===== src/rtl/seq_slice_pkg.sv =====
`default_nettype none
// ============================================================================
// Module   : seq_slice_pkg
// Purpose  : Shared encodings for the microprogram sequencer slice: next
//            address source selects and the decoded stack operation.
// Contents : SEL_* source encodings, stk_op_e enum, stk_op_decode().
// Revision : 1.0 - initial parametrised release
// ============================================================================
package seq_slice_pkg;

  localparam logic [1:0] SEL_PC  = 2'd0;
  localparam logic [1:0] SEL_AR  = 2'd1;
  localparam logic [1:0] SEL_STK = 2'd2;
  localparam logic [1:0] SEL_DIN = 2'd3;

  typedef enum logic [1:0] {
    STK_NOP  = 2'd0,
    STK_PUSH = 2'd1,
    STK_POP  = 2'd2
  } stk_op_e;

  function automatic stk_op_e stk_op_decode(input logic en, input logic push);
    if (!en)      return STK_NOP;
    else if (push) return STK_PUSH;
    else           return STK_POP;
  endfunction

endpackage
`default_nettype wire


===== src/rtl/seq_slice_n_lifo.sv =====
`default_nettype none
// ============================================================================
// Module   : seq_lifo
// Purpose  : Subroutine return-address LIFO of DEPTH entries. Refuses pushes
//            when full and pops when empty, signalling each refusal with a
//            single-cycle error pulse.
// Ports    : clock, reset         - clock, synchronous active-high reset
//            op                   - decoded stack operation
//            wdata [WIDTH]        - value pushed
//            tos   [WIDTH]        - top of stack (0 when empty)
//            count [CNTW]         - occupancy
//            full, empty          - occupancy flags
//            err_pulse            - this cycle's op was refused
// Revision : 1.0 - initial parametrised release
// ============================================================================
module seq_lifo
  import seq_slice_pkg::*;
#(
  parameter int WIDTH = 4,
  parameter int DEPTH = 4,
  parameter int CNTW  = $clog2(DEPTH + 1)
) (
  input  logic             clock,
  input  logic             reset,
  input  stk_op_e          op,
  input  logic [WIDTH-1:0] wdata,
  output logic [WIDTH-1:0] tos,
  output logic [CNTW-1:0]  count,
  output logic             full,
  output logic             empty,
  output logic             err_pulse
);

  localparam int AW = (DEPTH > 1) ? $clog2(DEPTH) : 1;

  logic [WIDTH-1:0] r_mem [0:DEPTH-1];
  logic [CNTW-1:0]  r_count;
  logic [CNTW-1:0]  w_count_m1;
  logic [AW-1:0]    w_wr_idx;
  logic [AW-1:0]    w_rd_idx;
  logic             w_do_push;
  logic             w_do_pop;

  assign full  = (r_count == CNTW'(DEPTH));
  assign empty = (r_count == '0);
  assign count = r_count;

  // Indices are only used while the count keeps them in range
  // (push when not full, read when not empty), so the truncation is safe.
  assign w_count_m1 = r_count - CNTW'(1);
  assign w_wr_idx   = r_count[AW-1:0];
  assign w_rd_idx   = w_count_m1[AW-1:0];

  assign w_do_push = (op == STK_PUSH) && !full;
  assign w_do_pop  = (op == STK_POP)  && !empty;
  assign err_pulse = ((op == STK_PUSH) && full) || ((op == STK_POP) && empty);

  assign tos = empty ? '0 : r_mem[w_rd_idx];

  always_ff @(posedge clock) begin
    if (reset) begin
      r_count <= '0;
    end else if (w_do_push) begin
      r_count <= r_count + CNTW'(1);
    end else if (w_do_pop) begin
      r_count <= w_count_m1;
    end
  end

  // Storage is left uncleared by reset: an empty stack never exposes it.
  always_ff @(posedge clock) begin
    if (!reset && w_do_push) begin
      r_mem[w_wr_idx] <= wdata;
    end
  end

endmodule
`default_nettype wire


===== src/rtl/seq_slice_n.sv =====
`default_nettype none
// ============================================================================
// Module   : seq_slice_n
// Purpose  : Parametrised microprogram sequencer slice. Selects the next
//            microaddress from PC, AR, top of stack or din; holds PC with
//            optional increment, a loadable/decrementing address register,
//            and a subroutine LIFO with sticky error flag.
// Ports    : clock, reset               - clock, sync active-high reset
//            din, sel, zero_n, cin      - address input, source, force-zero, carry
//            ar_ld, ar_dec              - AR load / decrement
//            stk_en, stk_push, clr_err  - stack control, sticky error clear
//            yout, cout                 - next microaddress, all-ones carry
//            ar_zero                    - AR == 0
//            stack_full, stack_empty, stack_err, sp_count - stack status
// Revision : 1.0 - initial parametrised release
// ============================================================================
module seq_slice_n
  import seq_slice_pkg::*;
#(
  parameter int WIDTH = 4,
  parameter int DEPTH = 4,
  parameter int CNTW  = $clog2(DEPTH + 1)
) (
  input  logic             clock,
  input  logic             reset,
  input  logic [WIDTH-1:0] din,
  input  logic [1:0]       sel,
  input  logic             zero_n,
  input  logic             cin,
  input  logic             ar_ld,
  input  logic             ar_dec,
  input  logic             stk_en,
  input  logic             stk_push,
  input  logic             clr_err,
  output logic [WIDTH-1:0] yout,
  output logic             cout,
  output logic             ar_zero,
  output logic             stack_full,
  output logic             stack_empty,
  output logic             stack_err,
  output logic [CNTW-1:0]  sp_count
);

  logic [WIDTH-1:0] r_pc;
  logic [WIDTH-1:0] r_ar;
  logic             r_err;
  logic [WIDTH-1:0] w_tos;
  logic [WIDTH-1:0] w_mux;
  logic             w_err_pulse;
  stk_op_e          w_op;

  assign w_op = stk_op_decode(stk_en, stk_push);

  // The LIFO pushes the PC value from before this edge, i.e. the address of
  // the calling microinstruction plus whatever increment was already applied.
  seq_lifo #(
    .WIDTH (WIDTH),
    .DEPTH (DEPTH),
    .CNTW  (CNTW)
  ) u_lifo (
    .clock     (clock),
    .reset     (reset),
    .op        (w_op),
    .wdata     (r_pc),
    .tos       (w_tos),
    .count     (sp_count),
    .full      (stack_full),
    .empty     (stack_empty),
    .err_pulse (w_err_pulse)
  );

  // TOS comes straight from current (pre-op) state, so a pop with SEL_STK
  // returns to the address being popped.
  always_comb begin
    w_mux = r_pc;
    case (sel)
      SEL_PC:  w_mux = r_pc;
      SEL_AR:  w_mux = r_ar;
      SEL_STK: w_mux = w_tos;
      SEL_DIN: w_mux = din;
      default: w_mux = r_pc;
    endcase
  end

  assign yout    = zero_n ? w_mux : '0;
  assign cout    = &yout;
  assign ar_zero = (r_ar == '0);
  assign stack_err = r_err;

  always_ff @(posedge clock) begin
    if (reset) begin
      r_pc <= '0;
    end else begin
      r_pc <= yout + {{(WIDTH-1){1'b0}}, cin};
    end
  end

  always_ff @(posedge clock) begin
    if (reset) begin
      r_ar <= '0;
    end else if (ar_ld) begin
      r_ar <= din;
    end else if (ar_dec && !ar_zero) begin
      r_ar <= r_ar - WIDTH'(1);
    end
  end

  // A fresh error outranks a simultaneous clear.
  always_ff @(posedge clock) begin
    if (reset) begin
      r_err <= 1'b0;
    end else if (w_err_pulse) begin
      r_err <= 1'b1;
    end else if (clr_err) begin
      r_err <= 1'b0;
    end
  end

endmodule
`default_nettype wire


===== config.mk =====
export PLATFORM = asap7
export DESIGN_NAME = seq_slice_n
export DESIGN_NICKNAME = d
export VERILOG_FILES = /design/src/rtl/seq_slice_pkg.sv /design/src/rtl/seq_slice_n_lifo.sv /design/src/rtl/seq_slice_n.sv
export SDC_FILE = /design/constraint.sdc
export NUM_CORES = 1
export LEC_CHECK = 0
export ABC_CLOCK_PERIOD_IN_PS = 261
export BUFFER_PORTS_ARGS = -buffer_cell BUFx2_ASAP7_75t_R
export CAP_MARGIN = 15
export CORE_ASPECT_RATIO = 0.9
export CORE_MARGIN = 2
export CORE_UTILIZATION = 57
export CORNER = BC
export CTS_CLUSTER_DIAMETER = 8
export DETAILED_ROUTE_END_ITERATION = 10
export GPL_ROUTABILITY_DRIVEN = 0
export PLACE_DENSITY = 0.92
export SLEW_MARGIN = 25
export SYNTH_ARGS = -nofsm -noshare
export SYNTH_HDL_FRONTEND = slang
export SYNTH_SLANG_ARGS = --single-unit

===== constraint.sdc =====
# times in ps, capacitances in fF
create_clock -name clock -period 261 [get_ports clock]
set_input_delay 26.1 -clock clock [delete_from_list [all_inputs] [get_ports clock]]
set_output_delay 26.1 -clock clock [all_outputs]
set_load 2 [all_outputs]

# Yosys cells after proc, flatten, opt, wreduce, memory -nomap -nowiden
# Memory sizes are Yosys's and may differ from the RTL's.
# Cells that the tools add are included.
dict set report word_totals {
  wordCells 46
  reg_bits 12
  out_inout_bits 12
  n_memories 1
  mem_bits_rw 16
  input_bits 15
}
# memory depth width read_ports rd_clocked_by_memory_dff wr line_no
set memory_table {}
lappend memory_table {u_lifo.r_mem 4 4 1 0 1 seq_slice_n_lifo.sv:36} ;# logic [WIDTH-1:0] r_mem [0:DEPTH-1];
dict set report classes {
  n_addsub 4
  n_mux 13
  n_reduce_logical 18
  n_eq_ne 6
}
# op count
set ops {}
lappend ops {{4-bit two-way mux} 4}
lappend ops {{4-bit one-hot mux with 4 select lines} 1}
lappend ops {{2-bit equality test (second input constant)} 3}
lappend ops {{1-bit logical AND} 6}
lappend ops {{3-bit two-way mux} 2}
lappend ops {{2-bit nonzero test} 3}
lappend ops {{4-bit by 1-bit adder with 4-bit output} 1}
lappend ops {{2-bit by 1-bit equality test with 1-bit output (second input constant)} 2}
lappend ops {{1-bit zero test} 4}
lappend ops {{4-bit zero test} 1}
lappend ops {{1-bit two-way mux} 4}
lappend ops {{2-bit two-way mux} 2}
lappend ops {{4-bit AND reduction} 1}
lappend ops {{4-bit by 1-bit subtractor with 4-bit output (second input constant)} 1}
lappend ops {{3-bit by 1-bit adder with 3-bit output (second input constant)} 1}
lappend ops {{3-bit equality test (second input constant)} 1}
lappend ops {{3-bit zero test} 1}
lappend ops {{3-bit by 1-bit subtractor with 3-bit output (second input constant)} 1}
lappend ops {{2-bit zero test} 1}
lappend ops {{1-bit logical OR} 1}

# Longest topological paths before layout
dict set report logic_depth {
  ltp_word 7
  mapped_depth 9
  depth_no_buf 7
}

# By module
# From an unflattened synthesis, not the netlist that was laid out.
dict set report hier_totals {
  hier_cells 211
  area_unflattened_um2 25.821
}
# mod seq_area_each_um2 instances cells_per_inst area_per_inst_um2
set by_module_without_submodules {}
lappend by_module_without_submodules {seq_lifo 5.540 1 117 14.813}
lappend by_module_without_submodules {seq_slice_n 2.624 1 94 11.008}

# Least setup slack after synthesis
# No wires, ideal clock.
dict set report synth_path {
  path_kind {register to output}
  startpoint {register u_lifo.r_count[1] (netlist: u_lifo.count[1])}
  endpoint {output port cout}
  slack_ps 55.9
  path_stages_with_launch 9
  required_time_ps 234.9
  arrival_time_ps 179.0
  path_buffers 2
  path_cell_list {DFFHQNx1 BUFx6f AND3x2 BUFx6f NOR3x2 OAI21x1 AO221x2 INVx2 AND4x1}
}
dict set report synth_between {
  word_cells_on_any_way 7
  classes_between {add/sub (1); mux (3); reduce/logical (2); memory (1)}
}
# element line_no
set synth_rtl {}
lappend synth_rtl {{start: declaration} seq_slice_n_lifo.sv:37} ;# logic [CNTW-1:0] r_count;
lappend synth_rtl {{start signal: assignment} seq_slice_n_lifo.sv:64} ;# r_count <= r_count + CNTW'(1);
lappend synth_rtl {{start signal: assignment} seq_slice_n_lifo.sv:66} ;# r_count <= w_count_m1;
lappend synth_rtl {{3-bit zero test} seq_slice_n_lifo.sv:45} ;# assign empty = (r_count == '0);
lappend synth_rtl {{named net stack_empty} seq_slice_n.sv:39} ;# output logic stack_empty,
lappend synth_rtl {{4-bit two-way mux} seq_slice_n_lifo.sv:58} ;# assign tos = empty ? '0 : r_mem[w_rd_idx];
lappend synth_rtl {{4-bit one-hot mux with 4 select lines} seq_slice_n.sv:76} ;# case (sel)
lappend synth_rtl {{4-bit two-way mux} seq_slice_n.sv:85} ;# assign yout = zero_n ? w_mux : '0;
lappend synth_rtl {{named net yout[1]} seq_slice_n.sv:35} ;# output logic [WIDTH-1:0] yout,
lappend synth_rtl {{4-bit AND reduction} seq_slice_n.sv:86} ;# assign cout = &yout;
lappend synth_rtl {{end: declaration} seq_slice_n.sv:36} ;# output logic cout,
# The timed path passes the listed nets, and every way through them passes these cells.

# Worst setup path in the final report
dict set report layout_path {
  startpoint {register u_lifo.r_count[1] (netlist: u_lifo.count[1])}
  endpoint {output port cout}
}
dict set report layout_between {
  elab_chain_cells 6
  word_cells_on_any_way 7
  classes_between {add/sub (1); mux (3); reduce/logical (2); memory (1)}
}
# element line_no
set layout_lines {}
lappend layout_lines {{3-bit by 1-bit subtractor with 3-bit output} seq_slice_n_lifo.sv:50} ;# assign w_count_m1 = r_count - CNTW'(1);
lappend layout_lines {{memory 4 x 4 bit} n/a}
lappend layout_lines {{4-bit two-way mux (*)} seq_slice_n_lifo.sv:58}
lappend layout_lines {{4-bit one-hot mux with 4 select lines (*)} seq_slice_n.sv:76}
lappend layout_lines {{4-bit two-way mux (*)} seq_slice_n.sv:85}
lappend layout_lines {{4-bit AND reduction (*)} seq_slice_n.sv:86}
# Mark *: on every way between the ends. The rest lies on a longest branch, timed or not.

==> metrics <==
LEAKAGE roughly 0.018 µW; HPWL Detailed approximately 350 µm; # fillers ~200; RR Endpoint r_pc[3]; pwr dens ~16,000 mW/mm²; Adder-Cell Fraction of Synth Area 0%; register area share after synthesis between 30% and 40%; # nets final roughly 250; WHS Path Cells 3; WHS Endpoint r_ar[3]; via count roughly 1,800; Die Wd about 11 µm; R2R depth 7; Peak VDD IR ~0.0054 V; Ant. Diodes 0; distinct cell type count after synthesis 29; main combinational cell family by area after synthesis compound AO/OA/AOI/OAI gates; Post-Synthesis Cells roughly 200; Rel. slew slack 83.00%; clock latency on the worst-skew pair approximately 40 ps; slowest CP cell DFFHQNx1; ANT nets after route 0; post-DR wirelength/cell 1.685 µm; Critical Path Fanout Max 7; hold crit path type input pin to flip-flop; switching share of total power slightly above 30%; RSZ-0062 raised after global routing false; Hold Fails Final Rpt 0; Final Max Tran Viols 0; most frequent cells after synthesis DFFHQNx1, INVx1, NAND2x1; CP required between 200 and 250 ps; sequential fraction of design power 51.3%; Port-buffer cells 26; largest net degree at the start of global routing 19; setup_tns 0 ps; Final Setup Violations 0; Critical R2R Launch u_lifo.count[0]; Least-Margin Pin Slew approximately 54 ps; CP max stage delay ~52 ps; HP Start din[3]; worst clock skew about 4.7 ps; Placed Cells roughly 260; most frequent cell after synthesis DFFHQNx1; Synth Net Count about 220; H-tree Lvls 1; Comb pwr share 32.5%; Layout Utilization a little over two thirds; Layout Cells excl Fill 276; Rows 22; ys flop type DFFHQNx1; crit path kind flip-flop to output port; fin worst setup slack ~8 ps; CORE AREA around 40 µm²; Initial Util approximately three fifths; Max-cap violations 0; internal power about 320 µW; Die H 10.21 µm; xor-xnor portion of the synthesized cell area under 10%; area leader, netlist DFFHQNx1; first-pass GRT wire length approximately 730 µm; clock-pin transition on the worst setup and hold timing paths about 33 ps; Synth Cell Area about 24 µm²; Syn Area/Cell roughly 0.12 µm²; reg2reg setup slack between 50 and 60 ps; crit path from u_lifo.count[1]; min Tclk post-route 253.0 ps; vias per inst between 6 and 7; outcome completed; fraction of the mapped netlist area in simple logic gates about a quarter; buffer type at the clock tree root BUFx2; P_sw roughly 140 µW; Yosys reg bits 28; Ys Warns 1; Sequential Area ~8.2 µm²; CTS tree done; post-synth top area share 33.41%; DRT iter0 DRCs 30; WP data arrival approximately 230 ps; number of global-route vias before repair 1,623; clk buf depth 2; DRT Wirelength 465 µm; DR DRC count 0; Die ar. ~110 µm²; pre-CTS WS 36.72 ps; top post-synthesis cells by area DFFHQNx1, OA21x2, NAND2x1, AOI21x1, OA211x2; crit end category output port; share of layout cells above drive strength 1 between 40% and 50%; crit share post-route 96.95%; Total GRT Usage ~5%; Worst setup SP type flip-flop; total grt overflow 0; CTS Sinks 28; Max Fclk 3.952 GHz; CTS buffer count 3; area of the multi-input gates 14.08 µm²; I/O pin count 27; clock share of power between 10% and 20%; CP cell instances BUFx6f > NAND2x1 > OA211x2 > OAI21x1 > AO221x1 > INVx2 > AND4x1 > BUFx2; Post-synth ARST share 0%; DRT Pass-1 Iters 3; compound-cell area share of the yosys netlist between 20% and 30%; Area growth, synth to finish 15.39%
## final cells by class
type                    instances  share of cell area, %
clock buffers                   4                  1.189
inverters                      26                  4.240
multi-input cells             135                  49.95
flip-flops and latches         28                  29.06
well taps                      44                  4.550
repair buffers                 39                  11.01
## metal layers
layer / GRT usage (%) / wire length (µm) / up-vias
M3: 9.898 / 230 / 105
M6: 0 / 0 / 0
M5: 1.382 / 16 / 0
M7: 0 / 0 / -
M4: 2.329 / 48 / 23
M1: - / - / 741
M2: 10.57 / 170 / 921
## per-stage QoR
stage               total power [µW]  instance area, µm²  hold WS [ps]
finish                         462.3               28.20        0.4228
global route                   473.7               28.20        0.7718
CTS                            455.5               27.41       0.03037
detailed placement             385.2               26.77         37.74
global placement               383.7               26.77         38.13
floorplan                      366.5               24.44         29.17
## worst max-delay path by stage
| stage | end | cells past startpoint |
|---|---|---|
| after floorplan | cout | 8 |
| after global placement | cout | 7 |
| after detailed placement | cout | 7 |
| after CTS | cout | 7 |
| after global routing | cout | 8 |
| final | cout | 8 |
## worst max-delay path: cells and delay by family, from the launching register on
| kind | cells | cell delay (ps) |
|---|---|---|
| buffers and inverters | 3 | 48 |
| AOI/OAI and AO/OA | 3 | 57 |
| DFF | 1 | 52 |
| and+or+nand+nor | 2 | 29 |
## placed cells by master, fill, tap and decap left out, types with 3 or more instances in the layout
cell type	Yosys	layout
OAI21x1	6	6
BUFx2	10	32
AND4x1	5	5
AO21x1	12	12
OR3x1	3	3
BUFx3	1	8
INVx2	3	4
INVx1	23	22
OA211x2	11	11
NOR2x1	7	7
DFFHQNx1	28	26
AND2x2	9	9
AND3x1	10	10
OR2x2	3	3
NAND2x1	23	23
OR4x1	4	4
OA21x2	20	20
AOI21x1	11	11
## logic make-up (layout without fill, tap and decap cells)
kind of cell | Yosys count | count (layout)
compound gates | 65 | 65
buf+inv | 39 | 69
simple gates | 66 | 66
xor+xnor | 4 | 4
flops | 28 | 28
## power by group through the flow
stage	clock network, µW	registers (µW)	logic (µW)
finish	74.6	237	150
global route	78.0	239	156
CTS	74.2	237	144
detailed placement	0	243	142
global placement	0	243	140
floorplan	0	239	128
## timing repair
item	4_1_cts	5_1_grt
gates resized for setup	4	3
hold endpoints to repair	1	0
setup buffers	1	6
gates cloned	0	1
pin swaps	0	4
hold buffers	2	0
endpoints found under the setup margin	1	1
## state kept, by name, summed over array words and instances, names as in the netlist
name	count
u_lifo.r_mem	16
stack_err	1
r_pc	4
r_ar	4
u_lifo.count	3
Power figures use the tool's default switching activity.
